File: src/rtl/upsampler_mc_pkg.sv
// Shared constants for the multi-channel integer-factor upsampler.
// Holds the controller state encoding, the pad-mode encoding and the pad sample value.
// Optional feature macro: UPSAMPLER_MC_HOLD_EN (sample-and-hold pads).
package upsampler_mc_pkg;

    typedef enum logic {
        UPS_IDLE   = 1'b0,
        UPS_ACTIVE = 1'b1
    } ups_state_e;

    localparam logic MODE_ZERO = 1'b0;
    localparam logic MODE_HOLD = 1'b1;

    // Pad samples are all-zeros. This bit is replicated to the full datapath width.
    localparam logic PAD_BIT = 1'b0;

endpackage

File: src/rtl/upsampler_mc_phase_ctr.sv
// Phase counter for the upsampler.
// Counts output phases 0..rate_i-1 while active. A load restarts it at phase 0.
// Ports:
//   clk, rst  : clock, asynchronous active-high reset
//   load_i    : symbol accepted; the next cycle is phase 0
//   active_i  : controller is emitting samples
//   rate_i    : registered upsample factor (never 0)
//   phase_o   : current phase
//   last_o    : current phase is rate_i-1 (terminal count)
module upsampler_mc_phase_ctr #(
    parameter int unsigned RATE_W = 4
) (
    input  logic              clk,
    input  logic              rst,
    input  logic              load_i,
    input  logic              active_i,
    input  logic [RATE_W-1:0] rate_i,
    output logic [RATE_W-1:0] phase_o,
    output logic              last_o
);

    logic [RATE_W-1:0] phase_q, phase_d;

    assign phase_o = phase_q;
    assign last_o  = (phase_q == (rate_i - RATE_W'(1)));

    // Terminal count without a load returns to 0 so the idle phase is always 0.
    always_comb begin
        phase_d = phase_q;
        if (load_i) begin
            phase_d = '0;
        end else if (active_i && !last_o) begin
            phase_d = phase_q + RATE_W'(1);
        end else begin
            phase_d = '0;
        end
    end

    always_ff @(posedge clk or posedge rst) begin
        if (rst) begin
            phase_q <= '0;
        end else begin
            phase_q <= phase_d;
        end
    end

endmodule

File: src/rtl/upsampler_mc.sv
// Multi-channel integer-factor upsampler.
// Accepts one symbol (all channels in parallel) per valid/ready handshake and emits R samples,
// one per clock: the symbol, then R-1 pads. Output appears one clock after acceptance.
// Optional feature macro: UPSAMPLER_MC_HOLD_EN -- when defined, mode=1 repeats the symbol on
// pad phases; when undefined, mode is ignored and pads are zero.
// Ports:
//   clk, rst     : clock, asynchronous active-high reset
//   sample_rate  : upsample factor R (0 treated as 1), sampled on acceptance
//   mode         : 0 zero-pad, 1 sample-and-hold
//   in_valid     : symbol present on in_data
//   in_ready     : symbol can be accepted this cycle
//   in_data      : NUM_CH samples, channel 0 in LSBs
//   out_valid    : out_data is a live sample
//   out_data     : upsampled output, channel 0 in LSBs
//   out_first    : this sample is the real symbol (phase 0)
module upsampler_mc
    import upsampler_mc_pkg::*;
#(
    parameter int unsigned DATA_W = 4,
    parameter int unsigned NUM_CH = 2,
    parameter int unsigned RATE_W = 4
) (
    input  logic                     clk,
    input  logic                     rst,
    input  logic [RATE_W-1:0]        sample_rate,
    input  logic                     mode,
    input  logic                     in_valid,
    output logic                     in_ready,
    input  logic [NUM_CH*DATA_W-1:0] in_data,
    output logic                     out_valid,
    output logic [NUM_CH*DATA_W-1:0] out_data,
    output logic                     out_first
);

    localparam int unsigned W = NUM_CH * DATA_W;

    ups_state_e        state_q, state_d;
    logic [RATE_W-1:0] rate_q, rate_d;
    logic [W-1:0]      hold_q, hold_d;
    logic [RATE_W-1:0] phase;
    logic              last;
    logic              accept;
    logic              active;
    logic              pad_hold;

    assign active   = (state_q == UPS_ACTIVE);
    // Ready depends only on registered state so the mapper never sees a valid->ready path.
    assign in_ready = !active || last;
    assign accept   = in_valid && in_ready;

`ifdef UPSAMPLER_MC_HOLD_EN
    logic mode_q, mode_d;

    always_comb begin
        mode_d = mode_q;
        if (accept) begin
            mode_d = mode;
        end
    end

    always_ff @(posedge clk or posedge rst) begin
        if (rst) begin
            mode_q <= MODE_ZERO;
        end else begin
            mode_q <= mode_d;
        end
    end

    assign pad_hold = (mode_q == MODE_HOLD);
`else
    logic unused_mode;
    assign unused_mode = mode;
    assign pad_hold    = 1'b0;
`endif

    upsampler_mc_phase_ctr #(
        .RATE_W (RATE_W)
    ) u_phase_ctr (
        .clk      (clk),
        .rst      (rst),
        .load_i   (accept),
        .active_i (active),
        .rate_i   (rate_q),
        .phase_o  (phase),
        .last_o   (last)
    );

    always_comb begin
        state_d = state_q;
        rate_d  = rate_q;
        hold_d  = hold_q;
        if (accept) begin
            state_d = UPS_ACTIVE;
            rate_d  = (sample_rate == '0) ? RATE_W'(1) : sample_rate;
            hold_d  = in_data;
        end else if (active && last) begin
            state_d = UPS_IDLE;
        end
    end

    always_ff @(posedge clk or posedge rst) begin
        if (rst) begin
            state_q <= UPS_IDLE;
            rate_q  <= RATE_W'(1);
            hold_q  <= '0;
        end else begin
            state_q <= state_d;
            rate_q  <= rate_d;
            hold_q  <= hold_d;
        end
    end

    // Outputs decode only registered state, so reset clears them immediately.
    always_comb begin
        out_valid = active;
        out_first = 1'b0;
        out_data  = {W{PAD_BIT}};
        if (active) begin
            if (phase == '0) begin
                out_first = 1'b1;
                out_data  = hold_q;
            end else if (pad_hold) begin
                out_data  = hold_q;
            end
        end
    end

endmodule

File: config.mk
export PLATFORM = ihp-sg13g2
export DESIGN_NAME = upsampler_mc
export DESIGN_NICKNAME = d
export VERILOG_FILES = /design/src/rtl/upsampler_mc_pkg.sv /design/src/rtl/upsampler_mc_phase_ctr.sv /design/src/rtl/upsampler_mc.sv
export SDC_FILE = /design/constraint.sdc
export NUM_CORES = 1
export LEC_CHECK = 0
export BUFFER_PORTS_ARGS = -buffer_cell sg13g2_buf_2
export CORE_MARGIN = 24
export CORE_UTILIZATION = 52
export CTS_BUF_LIST = sg13g2_buf_16
export DETAILED_ROUTE_END_ITERATION = 8
export MAX_ROUTING_LAYER = Metal4
export PLACE_DENSITY = 0.77
export SLEW_MARGIN = 20
export SYNTH_ARGS = -nofsm -noshare
export SYNTH_HDL_FRONTEND = slang
export SYNTH_SLANG_ARGS = --single-unit
File: constraint.sdc
create_clock -name clk -period 1.3 [get_ports clk]
set_input_delay 0.195 -clock clk [delete_from_list [all_inputs] [get_ports clk]]
set_output_delay 0.195 -clock clk [all_outputs]
set_load 0.005 [all_outputs]
==> flow_summary.toml, run 1 <==
[setup_path]
cp_max_fo = 5
worstPathRequired_ns = 1.11
worstSetupPathType = "flip-flop to primary output"
regToRegSetupSlack_ns = 0.06
startpoint_type = "flip-flop"
worstPathArrival_ns = 1.07
reg2reg_depth = 7
reg2reg_from = "u_phase_ctr.phase_o[1]$_DFF_PP0_"
crit_path_end_kind = "primary output"
r2r_end = "hold_q[6]$_DFFE_PP0P_"

[synth]
syn_area_um2 = 2140
synthDominantCellAreaShare_pct = 38.8
synth_ff_type = "dfrbpq_1"
synth_area_per_cell_um2 = 14.1
yosys.area.top_type = "dfrbpq_1"
ys_types = 23
ys_seq_elements = 17
synth_area_leaders = "dfrbpq_1 39%, and2_1 11%, nand2_1 7.1%"
seq_area_frac_synth_pct = 38.8
syn-instance-count = 152
syn_nets = 168
ys_warn_count = 1

[placed_design]
gp_congestion = 0.618
dpl_cell_area_um2 = 2430
dp_slack_ns = 0.0339
port_buffers = 25
dp_hpwl_um = 3600

[detailed_routing]
wire_per_inst_um = 23.6
antenna_left = 0
firstDrtPassIters = 4
viasPerCell = 6.02
drt_iter0_markers = 71
routed_wl_um = 4790
vias = 1223
drc = 0

[sta]
maxSlewViolCount = 0
setup_violations = 0
max_freq_ghz = 0.791
finClkSkew_ns = 0.000423
drv_fanout = 0
slew_headroom_pct = 87.8
rsz0062_at_grt = "yes"
worstMarginPinSlew_ns = 0.305
finalWorstSetupSlack_ns = 0.0353
period_share_pct = 97.3
min_period_ns = 1.26
hold_violations = 0

[final_layout]
area_growth_pct = 31.6
nFillCells = 177
nNetsFinal = 218
final_cell_area_um2 = 2820
drive_gt1_share_pct = 22.7
diodes = 0

[floorplanning]
die_w_um = 112
die_area_um2 = 12600
ios = 27
n_tap_cell = 0
initial_core_util_pct = 55.5
rows = 16
fp.dieH_um = 112
coreArea_um2 = 3860

[clock_network]
clk_pin_slew_ns = 0.02
clock_latency_ns = 0.13
cts_tree = "done"
cts-root-buf = "buf_16"
cts_sinks = 17
numCtsBuffers = 5
cts_buffer_depth = 2
cts_max_level = 2
ctsHoldBuffers = 0

[pwr]
cellLeakagePower_uw = 0.0871
irDropWorstVdd_uv = 18200
p_per_area_nw_per_um2 = 1130

[grt]
antenna_found_initial = 0
grt_usage_pct = 7.29
overflow = 0
first_global_vias = 1181
grt_pass1_wl_um = 7380
grt_max_degree = 9

[run_status]
status = "complete, no violations"

[run]
cap_violations = 0

[hold_path]
worstHoldPathType = "input pin to async pin"
==> worst max path at each step <==
stage,from,end,slack (ns),cells past startpoint
finish,rate_q[3]$_DFFE_PP0P_,in_ready,0.04,5
global route,u_phase_ctr.phase_o[1]$_DFF_PP0_,in_ready,-0.05,5
CTS,rate_q[3]$_DFFE_PP0P_,in_ready,0.008,5
detailed placement,rate_q[2]$_DFFE_PP0P_,hold_q[1]$_DFFE_PP0P_,0.03,7
global placement,u_phase_ctr.phase_o[2]$_DFF_PP0_,hold_q[5]$_DFFE_PP0P_,0.06,6
floorplan,u_phase_ctr.phase_o[2]$_DFF_PP0_,hold_q[0]$_DFFE_PP0P_,0.22,7
==> logic make-up after synthesis <==
group | share of synthesized area (%)
xor+xnor | 3.38
flops | 38.8
compound gates | 9.47
simple gates | 39.5
buf+inv | 6.26
mux | 2.54
==> metrics by stage <==
step,setup TNS (ns),cells,util [%],total power [uW],hold WS [ns]
floorplan,0,152,-,1890,0.306
global placement,0,187,62.9,2170,0.326
detailed placement,0,187,62.9,2230,0.332
CTS,0,198,69.8,3020,0.308
global route,-0.0689,203,73.1,3380,0.316
finish,0,203,73.1,3190,0.314
==> report_power, final <==
part	internal [uW]	switching [uW]
Combinational	681	672
Sequential	946	134
Clock	566	191
==> cells in the final DEF, fill, tap and decap left out <==
master / count
and2_2: 1
xor2_1: 4
xnor2_1: 1
nand3_1: 3
nand2_1: 21
nand2b_1: 1
nor2_1: 7
a221oi_1: 10
nor4_1: 3
buf_16: 5
and3_2: 1
nand3b_1: 11
nor4_2: 3
buf_2: 28
mux2_1: 3
nor2b_2: 2
inv_1: 10
a21oi_2: 1
dfrbpq_2: 2
a22oi_1: 2
nor2_2: 1
buf_1: 24
nor3_1: 12
and2_1: 26
dfrbpq_1: 15
nand4_1: 1
o21ai_1: 3
buf_8: 2
==> area by class of cell <==
type / count / area, um^2 / share of cell area [%]
Inverter: 7 / 38.1 / 1.35
Clock inverter: 3 / 16.3 / 0.579
Multi-Input combinational cell: 117 / 1230 / 43.5
Clock buffer: 5 / 227 / 8.04
Timing Repair Buffer: 54 / 475 / 16.8
Sequential cell: 17 / 836 / 29.6
==> synthesized netlist by cell type, drive strengths merged, types with 3 or more instances <==
| library cell | number |
|---|---|
| and2 | 27 |
| nand2 | 21 |
| dfrbpq | 17 |
| nor3 | 12 |
| buf | 11 |
| nand3b | 11 |
| a221oi | 10 |
| nor2 | 8 |
| inv | 7 |
| nor4 | 6 |
| xor2 | 4 |
| mux2 | 3 |
| nand3 | 3 |
| o21ai | 3 |
==> flip-flops by register name, summed over array words and instances, names as in the netlist <==
signal and count:
hold_q 8, out_valid 1, rate_q 4, u_phase_ctr.phase_o 4
==> metal layers <==
metal / part of all wire [%] / GRT usage (%) / routed length [um]
Metal5: 0 / - / 0
Metal4: 3.1 / 0.114 / 146
Metal2: 54 / 13.5 / 2600
Metal3: 43 / 8.03 / 2040
==> timing repair <==
action,in CTS,in global routing
setup buffers,3,5
gates cloned,0,0
pin swaps,1,4
resized for setup,1,18
endpoints found under the setup margin,5,14
==> critical path, cell delays in order, from the launching register on <==
cell      delay [ns]
dfrbpq_1        0.21
xor2_1          0.19
and3_2          0.19
nor2_2          0.07
o21ai_1         0.15
buf_2           0.12
(Power assumes the default switching activity.)
==> run 2: changes to the inputs <==
--- a/config.mk
+++ b/config.mk
@@ -6,12 +6,15 @@
 export NUM_CORES = 1
 export LEC_CHECK = 0
 export BUFFER_PORTS_ARGS = -buffer_cell sg13g2_buf_2
+export CELL_PAD_IN_SITES_DETAIL_PLACEMENT = 1
+export CELL_PAD_IN_SITES_GLOBAL_PLACEMENT = 2
+export CORE_ASPECT_RATIO = 1.1
 export CORE_MARGIN = 24
-export CORE_UTILIZATION = 52
+export CORE_UTILIZATION = 34
 export CTS_BUF_LIST = sg13g2_buf_16
 export DETAILED_ROUTE_END_ITERATION = 8
 export MAX_ROUTING_LAYER = Metal4
-export PLACE_DENSITY = 0.77
+export PLACE_DENSITY_LB_ADDON = 0.1
 export SLEW_MARGIN = 20
 export SYNTH_ARGS = -nofsm -noshare
 export SYNTH_HDL_FRONTEND = slang
==> run 2 against run 1 <==
  * Clock-buffer cell count unchanged
  * Register-to-register slack improved by 0.03 ns
  * Critical path depth unchanged
  * Sequential share of layout area increased by 0.44 points
  * Largest cell class unchanged
==> flow_summary.toml, run 2 (synthesis results as in run 1) <==
[grt]
grt_usage_pct = 6.25
antenna_found_initial = 0
first_global_vias = 1348
grt_pass1_wl_um = 8420
grt_max_degree = 9
overflow = 0

[pwr]
combPwrFrac_pct = 42.6
seq_power_share_pct = 33.6
switching_power_uw = 985
cellLeakagePower_uw = 0.196
p_total_uw = 3220
p_per_area_nw_per_um2 = 1150
swShare_pct = 30.6
power.internal_uw = 2230
irDropWorstVdd_uv = 9340
p_clk_share_pct = 23.8

[final_layout]
final_cell_mix = "28 x buf_2, 26 x and2_1, 21 x nand2_1, 17 x buf_1"
drive_gt1_share_pct = 23.6
nFillCells = 447
largest-register = "hold_q"
nNetsFinal = 214
diodes = 0
largest_reg_flops = 8
area_growth_pct = 30.5
multi_input_area_um2 = 1200
regArea_um2 = 842
layout_commonest_cell = "buf_2"

[floorplanning]
die_w_um = 124
die_area_um2 = 16200
fp.dieH_um = 131
ios = 27
initial_core_util_pct = 35.9
rows = 21
n_tap_cell = 0
coreArea_um2 = 5980

[setup_path]
worstSetupPathDepth = 5
regToRegSetupSlack_ns = 0.09
worstPathArrival_ns = 1.02
crit_family = "simple AND/OR/NAND/NOR gates"
reg2reg_from = "u_phase_ctr.phase_o[3]$_DFF_PP0_"
max_stage_delay_ns = 0.21
worstSetupPathType = "flip-flop to primary output"
cp_max_fo = 3
worstPathRequired_ns = 1.11
critPathBufInv = 1
startpoint_type = "flip-flop"
crit_chain = "xor2_1 > and3_1 > nor2_1 > o21ai_1 > buf_2"
reg2reg_depth = 7
r2r_end = "hold_q[3]$_DFFE_PP0P_"
critPathSlowestCell = "dfrbpq_1"
crit_path_end_kind = "primary output"

[clock_network]
cts_sinks = 17
cts_tree = "done"
cts_max_level = 2
clk_pin_slew_ns = 0.02
clock_latency_ns = 0.13
cts-root-buf = "buf_16"
ctsHoldBuffers = 0
numCtsBuffers = 5
cts_buffer_depth = 2

[sta]
max_freq_ghz = 0.824
min_period_ns = 1.21
fin_hold_ws_ns = 0.305
hold_violations = 0
drv_fanout = 0
worstMarginPinSlew_ns = 0.278
maxSlewViolCount = 0
setup_tns_ns = 0
period_share_pct = 93.4
finalWorstSetupSlack_ns = 0.0863
rsz0062_at_grt = "yes"
setup_violations = 0
finClkSkew_ns = 0.00129
slew_headroom_pct = 88.9

[hold_path]
worstHoldPathType = "input pin to async pin"

[detailed_routing]
routed_wl_um = 5090
antenna_left = 0
wire_per_inst_um = 25.6
dr_wl_metal3_um = 2130
firstDrtPassIters = 4
drt_iter0_markers = 54
drc = 0
viasPerCell = 6.07
routedLengthmetal2_um = 2890
vias = 1208
dr_wl_metal4_um = 81

[placed_design]
dp_hpwl_um = 4070
gp_congestion = 0.581
dp_slack_ns = 0.0494
port_buffers = 25

[run_status]
status = "complete, no violations"

[run]
cap_violations = 0
[run 2: cell types whose count changed in the layout (fill, tap and decap cells not counted), sizes merged]
cell | previous run | this run
buf | 59 | 55
[run 2: how the worst max path moves through the flow]
stage	start	to	slack, ns
global route	u_phase_ctr.phase_o[2]$_DFF_PP0_	out_data[2]	-0.01
global placement	u_phase_ctr.phase_o[3]$_DFF_PP0_	hold_q[1]$_DFFE_PP0P_	0.1
detailed placement	rate_q[3]$_DFFE_PP0P_	hold_q[3]$_DFFE_PP0P_	0.05
finish	u_phase_ctr.phase_o[3]$_DFF_PP0_	in_ready	0.09
floorplan	u_phase_ctr.phase_o[2]$_DFF_PP0_	hold_q[0]$_DFFE_PP0P_	0.22
CTS	u_phase_ctr.phase_o[1]$_DFF_PP0_	hold_q[7]$_DFFE_PP0P_	0.04
[run 2: cell type report]
| cell class | instances | share of cell area, % |
|---|---|---|
| clock buffers | 5 | 8.11 |
| clock inverters | 3 | 0.584 |
| flip-flops and latches | 17 | 30.1 |
| multi-input cells | 117 | 42.8 |
| repair buffers | 50 | 17.1 |
| inverters | 7 | 1.36 |
[run 2: repair_timing]
| item | CTS | global route |
|---|---|---|
| setup buffers | 2 | 3 |
| gates resized for setup | 1 | 10 |
| endpoints found under the setup margin | 4 | 18 |
| pin swaps | 1 | 6 |
[run 2: layer usage]
| metal | vias up | part of all wire, % | global-route usage (%) |
|---|---|---|---|
| Metal4 | 0 | 1.6 | 0 |
| Metal5 | - | 0 | - |
| Metal3 | 13 | 42 | 6.71 |
| Metal2 | 560 | 57 | 11.9 |
| Metal1 | 635 | - | - |
[run 2: through the flow]
| stage | util, % | instance area, um^2 | std cells |
|---|---|---|---|
| 2_1_floorplan | - | 2140 | 152 |
| 6_report | 46.8 | 2800 | 199 |
| 4_1_cts | 45.8 | 2740 | 196 |
| 3_3_place_gp | 41.4 | 2480 | 186 |
| 5_1_grt | 46.8 | 2800 | 199 |
| 3_5_place_dp | 41.4 | 2480 | 186 |
[run 2: power groups by stage]
stage                     Combinational (uW)  Clock, uW  Sequential, uW
final                                   1370        766            1080
after detailed placement                1320          0            1070
after floorplan                          859          0            1030
after CTS                               1340        776            1070
after global placement                  1260          0            1060
after global routing                    1540        801            1110
